**config.mk**
```make
export PLATFORM = ihp-sg13g2
export DESIGN_NAME = dm_access_ctrl_flat
export DESIGN_NICKNAME = d
export VERILOG_FILES = /design/src/rtl/dm_access_pkg.sv /design/src/rtl/dm_access_ctrl_if.sv /design/src/rtl/dm_lane_align.sv /design/src/rtl/dm_access_ctrl.sv /design/src/flat_wrapper.sv
export SDC_FILE = /design/constraint.sdc
export NUM_CORES = 1
export LEC_CHECK = 0
export BUFFER_PORTS_ARGS = -buffer_cell sg13g2_buf_2
export CORE_AREA = 18 18 167 170
export CTS_CLUSTER_DIAMETER = 60
export CTS_CLUSTER_SIZE = 8
export DETAILED_ROUTE_END_ITERATION = 7
export DIE_AREA = 0 0 185 188
export PLACE_DENSITY = 0.74
export SYNTH_ARGS = -nofsm -noshare
export SYNTH_HDL_FRONTEND = slang
export SYNTH_SLANG_ARGS = --single-unit
```
**constraint.sdc**
```tcl
create_clock -name clk -period 1.9 [get_ports clk]
set_input_delay 0.19 -clock clk [delete_from_list [all_inputs] [get_ports clk]]
set_output_delay 0.19 -clock clk [all_outputs]
set_load 0.02 [all_outputs]
```
**src/rtl/dm_access_pkg.sv**
```systemverilog
// Shared encodings for the DM load/store controller: funct3 codes, FSM states
// and the funct3 legality check used at request accept.
package dm_access_pkg;

  localparam logic [2:0] F3_B  = 3'b000;
  localparam logic [2:0] F3_H  = 3'b001;
  localparam logic [2:0] F3_W  = 3'b010;
  localparam logic [2:0] F3_BU = 3'b100;
  localparam logic [2:0] F3_HU = 3'b101;

  typedef enum logic [1:0] {
    S_IDLE = 2'd0,
    S_RD   = 2'd1,
    S_WR   = 2'd2,
    S_RESP = 2'd3
  } state_e;

  function automatic logic f3_legal(input logic we, input logic [2:0] f3);
    logic store_ok;
    store_ok = (f3 == F3_B) || (f3 == F3_H) || (f3 == F3_W);
    if (we) return store_ok;
    return store_ok || (f3 == F3_BU) || (f3 == F3_HU);
  endfunction

endpackage

```
**src/rtl/dm_access_ctrl_if.sv**
```systemverilog
// Core-side request/response bundle. master = MEM stage, slave = controller.
// Responses are single-cycle pulses with no backpressure.
interface dm_access_ctrl_if;
  logic        req_valid;
  logic        req_ready;
  logic        req_we;
  logic [2:0]  req_funct3;
  logic [31:0] req_addr;
  logic [31:0] req_wdata;
  logic        resp_valid;
  logic [31:0] resp_rdata;
  logic        resp_err;

  modport master (
    output req_valid, req_we, req_funct3, req_addr, req_wdata,
    input  req_ready, resp_valid, resp_rdata, resp_err
  );

  modport slave (
    input  req_valid, req_we, req_funct3, req_addr, req_wdata,
    output req_ready, resp_valid, resp_rdata, resp_err
  );
endinterface

```
**src/rtl/dm_lane_align.sv**
```systemverilog
// Byte-lane steering between a 32-bit DM word and a sub-word access.
// Purely combinational; no latency, no flow control.
module dm_lane_align
  import dm_access_pkg::*;
(
  input  logic [2:0]  funct3_i,
  input  logic [1:0]  addr_lo_i,
  input  logic [31:0] rd_word_i,
  input  logic [31:0] wdata_i,
  output logic [31:0] load_ext_o,
  output logic [31:0] merged_word_o,
  output logic        misalign_o
);

  logic [7:0]  byte_sel;
  logic [15:0] half_sel;

  always_comb begin
    byte_sel = rd_word_i[{addr_lo_i, 3'b000} +: 8];
    half_sel = addr_lo_i[1] ? rd_word_i[31:16] : rd_word_i[15:0];

    case (funct3_i)
      F3_B:    load_ext_o = {{24{byte_sel[7]}}, byte_sel};
      F3_H:    load_ext_o = {{16{half_sel[15]}}, half_sel};
      F3_BU:   load_ext_o = {24'h0, byte_sel};
      F3_HU:   load_ext_o = {16'h0, half_sel};
      default: load_ext_o = rd_word_i;
    endcase

    // Stores only ever carry funct3 000/001/010, so the low two bits pick the size.
    merged_word_o = rd_word_i;
    case (funct3_i[1:0])
      2'b00: merged_word_o[{addr_lo_i, 3'b000} +: 8] = wdata_i[7:0];
      2'b01: begin
        if (addr_lo_i[1]) merged_word_o[31:16] = wdata_i[15:0];
        else              merged_word_o[15:0]  = wdata_i[15:0];
      end
      default: merged_word_o = wdata_i;
    endcase

    case (funct3_i[1:0])
      2'b01:   misalign_o = addr_lo_i[0];
      2'b10:   misalign_o = |addr_lo_i;
      default: misalign_o = 1'b0;
    endcase
  end

endmodule

```
**src/rtl/dm_access_ctrl.sv**
```systemverilog
// RISC-V load/store controller for a word-only DM; sub-word stores are read-modify-write.
// Accept->resp: error 1, load/SW 2, SB/SH 3 cycles; req_ready low while busy, resp not backpressured.
module dm_access_ctrl
  import dm_access_pkg::*;
#(
  parameter int ADDR_W = 16,
  parameter int DATA_W = 32
) (
  input  logic                clk,
  input  logic                rst_n,
  dm_access_ctrl_if.slave     bus,
  output logic                DM_enable,
  output logic                DM_write,
  output logic [ADDR_W-1:0]   DM_address,
  output logic [DATA_W-1:0]   DM_in,
  input  logic [DATA_W-1:0]   DM_out
);

  state_e              state_q, state_d;
  logic                we_q, we_d;
  logic [2:0]          f3_q, f3_d;
  logic [ADDR_W+1:0]   addr_q, addr_d;
  logic [DATA_W-1:0]   wdata_q, wdata_d;
  logic [DATA_W-1:0]   word_q, word_d;
  logic                err_q, err_d;

  logic [2:0]          lane_f3;
  logic [1:0]          lane_lo;
  logic [DATA_W-1:0]   load_ext;
  logic [DATA_W-1:0]   merged_word;
  logic                misalign;
  logic                req_err;
  logic                dm_active;

  // In IDLE the aligner checks the incoming request; afterwards it serves the latched one.
  assign lane_f3 = (state_q == S_IDLE) ? bus.req_funct3   : f3_q;
  assign lane_lo = (state_q == S_IDLE) ? bus.req_addr[1:0] : addr_q[1:0];

  dm_lane_align u_lane_align (
    .funct3_i      (lane_f3),
    .addr_lo_i     (lane_lo),
    .rd_word_i     (word_q),
    .wdata_i       (wdata_q),
    .load_ext_o    (load_ext),
    .merged_word_o (merged_word),
    .misalign_o    (misalign)
  );

  assign req_err = misalign || (|bus.req_addr[31:ADDR_W+2]) ||
                   !f3_legal(bus.req_we, bus.req_funct3);

  always_ff @(posedge clk) begin
    if (!rst_n) begin
      state_q <= S_IDLE;
      we_q    <= 1'b0;
      f3_q    <= '0;
      addr_q  <= '0;
      wdata_q <= '0;
      word_q  <= '0;
      err_q   <= 1'b0;
    end else begin
      state_q <= state_d;
      we_q    <= we_d;
      f3_q    <= f3_d;
      addr_q  <= addr_d;
      wdata_q <= wdata_d;
      word_q  <= word_d;
      err_q   <= err_d;
    end
  end

  always_comb begin
    state_d = state_q;
    we_d    = we_q;
    f3_d    = f3_q;
    addr_d  = addr_q;
    wdata_d = wdata_q;
    word_d  = word_q;
    err_d   = err_q;
    case (state_q)
      S_IDLE: begin
        if (bus.req_valid) begin
          we_d    = bus.req_we;
          f3_d    = bus.req_funct3;
          addr_d  = bus.req_addr[ADDR_W+1:0];
          wdata_d = bus.req_wdata;
          word_d  = '0;
          err_d   = req_err;
          if (req_err)                                    state_d = S_RESP;
          else if (bus.req_we && bus.req_funct3 == F3_W)  state_d = S_WR;
          else                                            state_d = S_RD;
        end
      end
      S_RD: begin
        word_d  = DM_out;
        state_d = we_q ? S_WR : S_RESP;
      end
      S_WR:    state_d = S_RESP;
      S_RESP:  state_d = S_IDLE;
      default: state_d = S_IDLE;
    endcase
  end

  assign dm_active = (state_q == S_RD) || (state_q == S_WR);

  // Reset gating keeps the strobes inactive even if the state register is mid-access.
  assign DM_enable  = !(rst_n && dm_active);
  assign DM_write   = !(rst_n && (state_q == S_WR));
  assign DM_address = dm_active ? addr_q[ADDR_W+1:2] : '0;
  assign DM_in      = (state_q == S_WR) ? merged_word : '0;

  assign bus.req_ready  = rst_n && (state_q == S_IDLE);
  assign bus.resp_valid = rst_n && (state_q == S_RESP);
  assign bus.resp_err   = bus.resp_valid && err_q;
  assign bus.resp_rdata = (bus.resp_valid && !err_q && !we_q) ? load_ext : '0;

endmodule

```
**src/flat_wrapper.sv**
```systemverilog
// flat-port wrapper written by rule: the top's interface ports become plain ports
module dm_access_ctrl_flat import dm_access_pkg::*;
#(
  parameter int ADDR_W = 16,
  parameter int DATA_W = 32
)
  (clk, rst_n, DM_enable, DM_write, DM_address, DM_in, DM_out, bus_req_valid, bus_req_we, bus_req_funct3, bus_req_addr, bus_req_wdata, bus_req_ready, bus_resp_valid, bus_resp_rdata, bus_resp_err);
  dm_access_ctrl_if bus_i ();
  input  logic clk;
  input  logic rst_n;
  output logic DM_enable;
  output logic DM_write;
  output logic [ADDR_W-1:0] DM_address;
  output logic [DATA_W-1:0] DM_in;
  input  logic [DATA_W-1:0] DM_out;
  input wire logic [$bits(bus_i.req_valid)-1:0] bus_req_valid;
  input wire logic [$bits(bus_i.req_we)-1:0] bus_req_we;
  input wire logic [$bits(bus_i.req_funct3)-1:0] bus_req_funct3;
  input wire logic [$bits(bus_i.req_addr)-1:0] bus_req_addr;
  input wire logic [$bits(bus_i.req_wdata)-1:0] bus_req_wdata;
  output wire logic [$bits(bus_i.req_ready)-1:0] bus_req_ready;
  output wire logic [$bits(bus_i.resp_valid)-1:0] bus_resp_valid;
  output wire logic [$bits(bus_i.resp_rdata)-1:0] bus_resp_rdata;
  output wire logic [$bits(bus_i.resp_err)-1:0] bus_resp_err;
  assign bus_i.req_valid = bus_req_valid;
  assign bus_i.req_we = bus_req_we;
  assign bus_i.req_funct3 = bus_req_funct3;
  assign bus_i.req_addr = bus_req_addr;
  assign bus_i.req_wdata = bus_req_wdata;
  assign bus_req_ready = bus_i.req_ready;
  assign bus_resp_valid = bus_i.resp_valid;
  assign bus_resp_rdata = bus_i.resp_rdata;
  assign bus_resp_err = bus_i.resp_err;
  dm_access_ctrl #(.ADDR_W(ADDR_W), .DATA_W(DATA_W)) u_core (.clk(clk), .rst_n(rst_n), .bus(bus_i), .DM_enable(DM_enable), .DM_write(DM_write), .DM_address(DM_address), .DM_in(DM_in), .DM_out(DM_out));
endmodule
```
==> impl_metrics.yaml, run 1 <==
outcome:
  status: "finished, violations left"
  violations: "fanout limit"
clocking:
  path_clk_slew_ps: 30
  cts_tree: "done"
  root_buffer: "buf_8"
  cts.sink_count: 89
  clk_latency_ps: 310
  cts_buffers: 17
  cts-htree-levels: 4
  cts_max_path_buffers: 2
power_and_ir_drop:
  p_per_area_nw_per_um2: 396
  p_sw_mw: 1.16
  switching_share_pct: 21.1
  clkPwrFrac_pct: 34.1
  peakVddDrop_uv: 16000
  intPower_mw: 4.32
  combPwrFrac_pct: 15.3
  finalPower_mw: 5.47
  p_seq_share_pct: 50.6
  p_leak_nw: 575
detailed_routing:
  routed_via_density: 5.88
  post-route-drc-count: 0
  final_antenna_net_count: 0
  drt_pass1_iterations: 5
  drtIter0Drc: 461
  wl_um: 29500
  vias: 6192
  avgRoutedWirePerCell_um: 28.0
sta:
  period_share_pct: 98.0
  finalSetupTns_ps: 0
  slew_violations: 0
  hold_viol: 0
  max_freq_ghz: 0.537
  fin_crit_ps: 1860
  finalWorstSetupSlack_ps: 38.6
  worst_pin_slew_ps: 436
  finalSetupViolations: 0
  drv_fanout: 1
  max_slew_margin_pct: 82.6
  hold_ws_ps: 60.3
  rsz0062_at_grt: "yes"
  skew_ps: 13.6
placed_design:
  place_hpwl_um: 23700
  gp_congestion: 0.578
  io_buffers: 187
  pre_cts_ws_ps: 169
yosys:
  yosysWarnings: 1
  synth_top_area_share_pct: 42.0
  synth_ff_type: "dfrbpq_1"
  syn_area_sq_um: 10400
  ys_seq_area_share_pct: 42.0
  yosys-top-cells-area: "dfrbpq_1 (42%), a22oi_1 (7.7%), a21oi_1 (7.7%)"
  syn_inst: 710
  synth.ff_latch_count: 89
  syn_avg_cell_area_sq_um: 14.6
  synth.distinct_cells: 30
  yosys.area.top_type: "dfrbpq_1"
cells_and_area:
  multi_input_area_sq_um: 5280
  final_util_pct: 63.2
  seqCellArea_sq_um: 4360
  nNetsFinal: 1151
  drive_gt1_share_pct: 24.1
  syn_to_final_growth_pct: 33.1
  diodes: 0
  n_fill_cell: 1192
global_route:
  grt_pass1_vias: 6158
  grt_max_degree: 17
  antenna_found_initial: 0
  overflow: 0
  grt_pass1_wl_um: 43400
  grt_util_all_layers_pct: 11.1
floorplan:
  taps: 0
  dieArea_sq_um: 34800
  io_pins: 188
  chipHeight_um: 188
  core_sq_um: 21900
  initial_core_util_pct: 47.5
  fp-row-count: 39
  die_x_um: 185
worst_hold_path:
  holdPathStages: 3
  hold_class: "in2reg"
worst_setup_path:
  cp_max_fo: 8
  required_ps: 1710
  endpoint_kind: "output pin"
  reg2regPathDepth: 8
  arrival_ps: 1670
  crit_type: "reg2out"
  start_kind: "register"
job:
  cap_violations: 0
-- cell type report --
type | count | area share, %
timing repair buffer | 308 | 19.4
clock inverter | 7 | 0.276
inverter | 12 | 0.472
tie | 89 | 4.67
clock buffer | 17 | 5.42
multi-input combinational | 531 | 38.2
sequential | 89 | 31.6
-- worst max-delay path: stages, from the launching register on --
cell and delay, ps:
dfrbpq_2 200, nor2_2 140, buf_2 140, mux2_2 220, mux4_1 170, nand2_2 100, buf_4 120, a221oi_1 150
buf_2 140
-- flip-flops by register name (all words and copies together) (netlist names) --
name and flops:
u_core.state_q 2, u_core.word_q 32, u_core.f3_q 3, u_core.we_q 1, u_core.err_q 1, u_core.addr_q 18, u_core.wdata_q 32
-- cell families after synthesis --
logic type	after synthesis	share of synthesized area [%]
AOI/OAI and AO/OA	202	20.0
DFF	89	42.0
buffers and inverters	89	7.62
muxes	44	7.91
other	1	0.0699
and+or+nand+nor	285	22.4
-- routing by layer --
metal | GRT usage, % | wire length (um) | vias to the layer above
Metal5 | 0.0611 | 49 | -
Metal4 | 0.264 | 1340 | 10
Metal3 | 18.5 | 13800 | 201
Metal2 | 26.1 | 14300 | 2798
Metal1 | - | - | 3183
-- through the flow --
step	instances	cell area (sq um)
finish	1053	13800
global placement	1006	12700
global route	1053	13800
CTS	1045	13700
detailed placement	1006	12700
floorplan	798	11000
-- repair_timing --
item / CTS / global route
endpoints found under the setup margin: 56 / 59
pin swaps: 8 / 10
gates resized for setup: 13 / 24
endpoints found under the hold margin: 0 / 0
setup buffers: 15 / 8
hold buffers: 0 / 0
-- synth_stat cells, types with 4 or more instances --
master,count
a21oi_1,88
and2_1,20
nand3_1,57
buf_8,5
dfrbpq_1,89
buf_1,51
o21ai_1,19
nor4_1,7
nor3_1,4
nor2b_1,29
nand2b_1,7
buf_2,18
a221oi_1,18
nor2_1,50
nand2_1,105
a22oi_1,74
mux2_1,41
inv_1,12
-- layout by cell type, fill, tap and decap left out, drive strengths merged, types with 2 or more instances in the layout --
cell and instances:
a21oi 90, a221oi 18, a22oi 74, and2 20
buf 325, dfrbpq 89, inv 19, mux2 43
nand2 106, nand2b 7, nand3 57, nor2 51
nor2b 29, nor3 4, nor4 7, o21ai 19
or2 2, tiehi 89
-- power groups by stage --
stage          combinational, mW  sequential, mW  clock (mW)
2_1_floorplan              0.560            2.74           0
3_3_place_gp               0.753            2.79           0
3_5_place_dp               0.759            2.79           0
4_1_cts                    0.792            2.77        1.89
5_1_grt                    0.909            2.78        1.97
6_report                   0.836            2.77        1.87
-- worst paths after layout --
| check | startpoint | to | slack (ps) |
|---|---|---|---|
| hold / removal | bus_req_wdata[20] | u_core.wdata_q[20]$_SDFFE_PN0P_ | 60 |
| hold reg to reg | u_core.addr_q[17]$_SDFFE_PN0P_ | u_core.addr_q[17]$_SDFFE_PN0P_ | 300 |
| setup / recovery | u_core.state_q[0]$_SDFFE_PN0P_ | bus_resp_rdata[24] | 40 |
| setup reg to reg | u_core.state_q[0]$_SDFFE_PN0P_ | u_core.wdata_q[15]$_SDFFE_PN0P_ | 410 |
Note: power is estimated with default switching activity, not from simulation.
==> inputs of run 2 (changes only) <==
--- a/config.mk
+++ b/config.mk
@@ -6,12 +6,13 @@
 export NUM_CORES = 1
 export LEC_CHECK = 0
 export BUFFER_PORTS_ARGS = -buffer_cell sg13g2_buf_2
-export CORE_AREA = 18 18 167 170
+export CORE_AREA = 18 18 169 172
 export CTS_CLUSTER_DIAMETER = 60
 export CTS_CLUSTER_SIZE = 8
 export DETAILED_ROUTE_END_ITERATION = 7
-export DIE_AREA = 0 0 185 188
-export PLACE_DENSITY = 0.74
+export DIE_AREA = 0 0 187 190
+export PLACE_DENSITY = 0.7
 export SYNTH_ARGS = -nofsm -noshare
 export SYNTH_HDL_FRONTEND = slang
+export SYNTH_HIERARCHICAL = 1
 export SYNTH_SLANG_ARGS = --single-unit
==> impl_metrics.yaml, run 2 <==
worst_setup_path:
  rrSetupSlack_ps: 180
  required_ps: 1710
  critPathMostFrequentCell: "buf_8"
  cpLargestDelayFamily: "simple AND/OR/NAND/NOR gates"
  endpoint_kind: "output pin"
  cp_max_fo: 7
  cp_slowest_cell: "mux2_2"
  crit_type: "reg2out"
  critical_path_buf_inv_count: 3
  crit_chain: "nor2_2, mux2_2, mux2_1, nor2b_1, or4_1, buf_8, buf_8, o21ai_1, and2_1, buf_8"
  slowest_delay_ps: 260
  start_kind: "register"
  arrival_ps: 1750
yosys:
  synth.distinct_cells: 31
  syn_area_sq_um: 10700
  synth_ff_type: "dfrbpq_1"
  synth.ff_latch_count: 89
  synth_commonest_cells: "and2_1 (141), dfrbpq_1 (89), a22oi_1 (82)"
  synth_top_area_share_pct: 40.7
  synth_most_common_cell: "and2_1"
  syn_avg_cell_area_sq_um: 16.4
  yosysWarnings: 5
  syn_inst: 652
  yosys-top-cells-area: "dfrbpq_1 (41%), mux2_1 (14%), and2_1 (12%)"
  ys_seq_area_share_pct: 40.7
  yosys.area.top_type: "dfrbpq_1"
clocking:
  root_buffer: "buf_8"
  clk_latency_ps: 300
  path_clk_slew_ps: 30
  cts_buffers: 17
  cts_max_path_buffers: 2
  cts_tree: "done"
  cts-htree-levels: 4
  cts.sink_count: 89
detailed_routing:
  routed_via_density: 5.68
  post-route-drc-count: 0
  wl_um: 27700
  final_antenna_net_count: 0
  routed.top_layer: "Metal5"
  avgRoutedWirePerCell_um: 28.1
  vias: 5596
  metal4_wirelength_um: 1440
  drtIter0Drc: 371
  metal2_length_um: 13900
  dr_wl_metal3_um: 12300
  drt_pass1_iterations: 5
cells_and_area:
  diodes: 0
  syn_to_final_growth_pct: 35.5
  reg.largest.list: "u_core/wdata_q (32), u_core/word_q (32), u_core/addr_q (18)"
  drive_gt1_share_pct: 28.7
  mostFrequentLayoutCells: "buf_2 (164), and2_1 (121), tiehi (89)"
  layout_commonest_cell: "buf_2"
  nNetsFinal: 1083
  finalInstanceArea_sq_um: 14500
sta:
  fin_crit_ps: 1940
  hold_viol: 0
  max_freq_ghz: 0.516
  period_share_pct: 102
  skew_ps: 5.37
  worst_pin_slew_ps: 468
  drv_fanout: 1
  rsz0062_at_grt: "yes"
  finalSetupViolations: 13
  slew_violations: 0
  max_slew_margin_pct: 81.3
  finalWorstSetupSlack_ps: -37.6
floorplan:
  chipHeight_um: 190
  fp-row-count: 40
  initial_core_util_pct: 47.0
  io_pins: 188
  taps: 0
  dieArea_sq_um: 35500
  die_x_um: 187
  core_sq_um: 22800
job:
  cap_violations: 0
worst_hold_path:
  hold_class: "in2reg"
placed_design:
  pre_cts_ws_ps: 164
  io_buffers: 187
  gp_congestion: 0.570
  place_hpwl_um: 21800
  placed_area_sq_um: 12700
power_and_ir_drop:
  p_per_area_nw_per_um2: 392
  p_leak_nw: 638
  finalPower_mw: 5.69
  peakVddDrop_uv: 13700
global_route:
  antenna_found_initial: 0
  grt_pass1_vias: 5692
  overflow: 0
  grt_pass1_wl_um: 40400
  grt_max_degree: 17
  grt_util_all_layers_pct: 10.2
outcome:
  status: "finished, violations left"
  violations: "fanout limit, setup timing"
-- run 2: cell types whose count changed in the layout (fill, tap and decap cells not counted), sizes merged, moves of 8 or more --
cell | before | now
mux2 | 43 | 92
a22oi | 74 | 82
o21ai | 19 | 40
nor2 | 51 | 12
buf | 325 | 298
a21oi | 90 | 5
inv | 19 | 31
and2 | 20 | 142
a221oi | 18 | 4
nor2b | 29 | 46
nand2 | 106 | 22
nand3 | 57 | 9
-- run 2: what timing repair did --
action | in CTS | in global routing
gates cloned | 0 | 0
hold buffers | 0 | 0
resized for setup | 22 | 79
pin swaps | 3 | 20
setup endpoints to repair | 62 | 64
setup buffers | 14 | 8
-- run 2: worst register-to-register path, delay by kind of cell (launching register included) --
kind	cells	stage delay [ps]
flops	1	180
buf+inv	3	360
compound gates	3	260
simple gates	5	600
mux	1	180
-- run 2: kinds of logic (layout without fill, tap and decap cells) --
family	Yosys count	in the layout	synth area share, %
buf+inv	84	329	9.27
flops	89	89	40.7
mux	92	92	15.8
other cells	1	89	0.0678
compound gates	132	132	12.8
simple gates	254	254	21.4
-- run 2: worst paths after layout --
| path | from | cells past startpoint | endpoint |
|---|---|---|---|
| worst min register to register | u_core/err_q$_SDFFE_PN0P_ | 2 | u_core/err_q$_SDFFE_PN0P_ |
| worst max-delay path | u_core/state_q[1]$_SDFFE_PN0P_ | 10 | bus_resp_rdata[30] |
| worst max register to register | u_core/state_q[1]$_SDFFE_PN0P_ | 12 | u_core/state_q[0]$_SDFFE_PN0P_ |
| worst min-delay path | DM_out[8] | 3 | u_core/word_q[8]$_SDFFE_PN0P_ |
-- run 2: stage by stage --
| stage | TNS [ps] | util [%] | cells | hold slack [ps] |
|---|---|---|---|---|
| after CTS | 0 | 60.3 | 977 | 72.7 |
| after detailed placement | 0 | 55.9 | 939 | 331 |
| after floorplan | 0 | - | 740 | 290 |
| final | -180 | 63.7 | 985 | 92.1 |
| after global routing | -4200 | 63.7 | 985 | 76.5 |
| after global placement | 0 | 55.9 | 939 | 330 |
-- run 2: report_power, final --
part / switching (mW) / internal (mW) / total (mW)
clock network: 0.604 / 1.27 / 1.88
registers: 0.0821 / 2.69 / 2.77
logic: 0.499 / 0.544 / 1.04
total: 1.19 / 4.50 / 5.69
-- run 2: final cells by class --
| cell class | instances | area (sq um) |
|---|---|---|
| tie | 89 | 646 |
| multi-input combinational | 478 | 5400 |
| clock inverter | 7 | 38.1 |
| inverter | 24 | 138 |
| clock buffer | 17 | 749 |
| sequential | 89 | 4360 |
| timing repair buffer | 281 | 3180 |
| fill | 1173 | 8280 |
-- run 2: layer usage --
metal / global-route usage, % / up-vias
Metal1: - / 2882
Metal2: 24.9 / 2496
Metal3: 16.3 / 214
Metal4: 0.209 / 4
Metal5: 0 / -
==> inputs of run 3 (changes only) <==
--- a/config.mk
+++ b/config.mk
@@ -6,12 +6,13 @@
 export NUM_CORES = 1
 export LEC_CHECK = 0
 export BUFFER_PORTS_ARGS = -buffer_cell sg13g2_buf_2
-export CORE_AREA = 18 18 169 172
+export CORE_AREA = 18 18 153 189
 export CTS_CLUSTER_DIAMETER = 60
 export CTS_CLUSTER_SIZE = 8
 export DETAILED_ROUTE_END_ITERATION = 7
-export DIE_AREA = 0 0 187 190
-export PLACE_DENSITY = 0.7
+export DIE_AREA = 0 0 171 207
+export GPL_TIMING_DRIVEN = 0
+export PLACE_DENSITY = 0.71
 export SYNTH_ARGS = -nofsm -noshare
 export SYNTH_HDL_FRONTEND = slang
 export SYNTH_HIERARCHICAL = 1
==> impl_metrics.yaml, run 3 (same netlist as run 2, synthesis figures left out) <==
outcome:
  status: "finished, violations left"
  violations: "fanout limit, setup timing"
sta:
  max_freq_ghz: 0.476
  finalWorstSetupSlack_ps: -200
  hold_viol: 0
  finalSetupViolations: 64
  hold_ws_ps: 85.4
  fin_crit_ps: 2100
  drv_fanout: 1
  slew_violations: 0
  worst_pin_slew_ps: 254
  rsz0062_at_grt: "yes"
  period_share_pct: 111
  finalSetupTns_ps: -6670
  max_slew_margin_pct: 89.9
  skew_ps: 5.72
cells_and_area:
  mostFrequentLayoutCells: "buf_2 (157), and2_1 (118), tiehi (89)"
  syn_to_final_growth_pct: 48.3
  layout_commonest_cell: "buf_2"
  fin_cells: 1038
  diodes: 0
  drive_gt1_share_pct: 31.1
  reg.largest.list: "u_core/wdata_q (32), u_core/word_q (32), u_core/addr_q (18)"
  n_fill_cell: 1051
  final_util_pct: 69.5
  finalInstanceArea_sq_um: 15900
  nNetsFinal: 1136
worst_setup_path:
  crit_type: "reg2out"
  cpLargestDelayFamily: "buffers and inverters"
  cp_slowest_cell: "dfrbpq_2"
  slowest_delay_ps: 200
  worstReg2RegStart: "u_core/state_q[1]$_SDFFE_PN0P_"
  cp_max_fo: 8
  arrival_ps: 1910
  critical_path_buf_inv_count: 7
  endpoint_kind: "output pin"
  reg2regPathDepth: 13
  crit_chain: "nor2_2, buf_8, mux2_2, buf_8, buf_16, mux2_1, nor2_2, or4_1, buf_8, buf_16, buf_16, o21ai_1, and2_1, buf_8"
  start_kind: "register"
  critPathMostFrequentCell: "buf_8"
  timing.rr.end: "u_core/state_q[0]$_SDFFE_PN0P_"
  required_ps: 1710
  rrSetupSlack_ps: 120
power_and_ir_drop:
  p_leak_nw: 598
  p_per_area_nw_per_um2: 380
  peakVddDrop_uv: 5240
placed_design:
  io_buffers: 187
  placed_area_sq_um: 13400
  dp_cells: 977
  place_hpwl_um: 24200
  gp_congestion: 0.582
clocking:
  path_clk_slew_ps: 30
  cts_tree: "done"
  cts_max_path_buffers: 2
  clk_latency_ps: 300
  root_buffer: "buf_8"
  hold_buffers: 0
  cts.sink_count: 89
  cts-htree-levels: 4
  cts_buffers: 17
floorplan:
  taps: 0
  io_pins: 188
  core_sq_um: 22900
  dieArea_sq_um: 35400
  fp-row-count: 45
  chipHeight_um: 207
  initial_core_util_pct: 46.8
  die_x_um: 171
global_route:
  grt_pass1_vias: 6047
  grt_util_all_layers_pct: 11.9
  grt_max_degree: 17
  antenna_found_initial: 0
  grt_pass1_wl_um: 45700
  overflow: 0
worst_hold_path:
  hold_end: "u_core/word_q[2]$_SDFFE_PN0P_"
  worstHoldStart: "DM_out[2]"
  hold_class: "in2reg"
  holdPathStages: 3
detailed_routing:
  avgRoutedWirePerCell_um: 30.9
  post-route-drc-count: 0
  routed_via_density: 5.85
  final_antenna_net_count: 0
  vias: 6075
  drt_pass1_iterations: 5
  drtIter0Drc: 507
  wl_um: 32100
job:
  cap_violations: 0
## run 3: changes by cell type in the layout (fill, tap and decap cells not counted), moves of 2 or more
| cell | previous run | this run |
|---|---|---|
| buf_8 | 49 | 77 |
| and2_1 | 121 | 118 |
| and2_2 | 21 | 24 |
| nand2_1 | 19 | 17 |
| buf_1 | 61 | 81 |
| buf_2 | 164 | 157 |
| nand2_2 | 3 | 5 |
| buf_4 | 8 | 6 |
| buf_16 | 16 | 30 |
## run 3: worst reg2reg max path: cells and delay by family, from the launching register on
family / cells / stage delay, ps
AOI/OAI and AO/OA: 2 / 190
buffers and inverters: 6 / 660
DFF: 1 / 200
muxes: 1 / 140
and+or+nand+nor: 4 / 460
## run 3: stage by stage
stage,power [mW],setup WS (ps)
2_1_floorplan,3.50,356
3_3_place_gp,3.79,50.3
3_5_place_dp,3.86,-373
4_1_cts,5.94,-224
5_1_grt,6.23,-301
6_report,6.03,-200
## run 3: per-layer routing
layer | up-vias | track usage [%] | routed length, um
Metal1 | 3008 | - | -
Metal2 | 2741 | 30.2 | 15700
Metal3 | 324 | 17.4 | 13000
Metal4 | 2 | 1.37 | 3300
Metal5 | - | 0 | 1
## run 3: how the worst max path moves through the flow
| stage | start | to | slack (ps) | cells past startpoint |
|---|---|---|---|---|
| 4_1_cts | u_core/state_q[0]$_SDFFE_PN0P_ | bus_resp_rdata[21] | -220 | 15 |
| 3_5_place_dp | u_core/state_q[0]$_SDFFE_PN0P_ | DM_in[1] | -370 | 15 |
| 3_3_place_gp | u_core/state_q[1]$_SDFFE_PN0P_ | u_core/state_q[1]$_SDFFE_PN0P_ | 50 | 10 |
| 2_1_floorplan | u_core/state_q[0]$_SDFFE_PN0P_ | bus_resp_rdata[25] | 360 | 12 |
| 5_1_grt | u_core/state_q[1]$_SDFFE_PN0P_ | bus_resp_rdata[30] | -300 | 14 |
| 6_report | u_core/state_q[1]$_SDFFE_PN0P_ | bus_resp_rdata[23] | -200 | 14 |
## run 3: area by class of cell
type,count,area [sq um],area share (%)
Buffer,51,771,4.86
Clock inverter,7,38.1,0.240
Inverter,24,143,0.903
Tie cell,89,646,4.07
Timing Repair Buffer,283,3760,23.6
Multi-Input combinational cell,478,5410,34.1
Sequential cell,89,4360,27.5
Clock buffer,17,749,4.72
## run 3: timing repair
action | in CTS | in global routing
setup buffers | 35 | 16
pin swaps | 26 | 18
hold endpoints to repair | 0 | 0
resized for setup | 133 | 51
endpoints found under the setup margin | 67 | 97
## run 3: report_power, final
part	total, mW	internal (mW)	switching [mW]
sequential	2.78	2.69	0.0869
clock	1.87	1.27	0.595
combinational	1.39	0.785	0.603
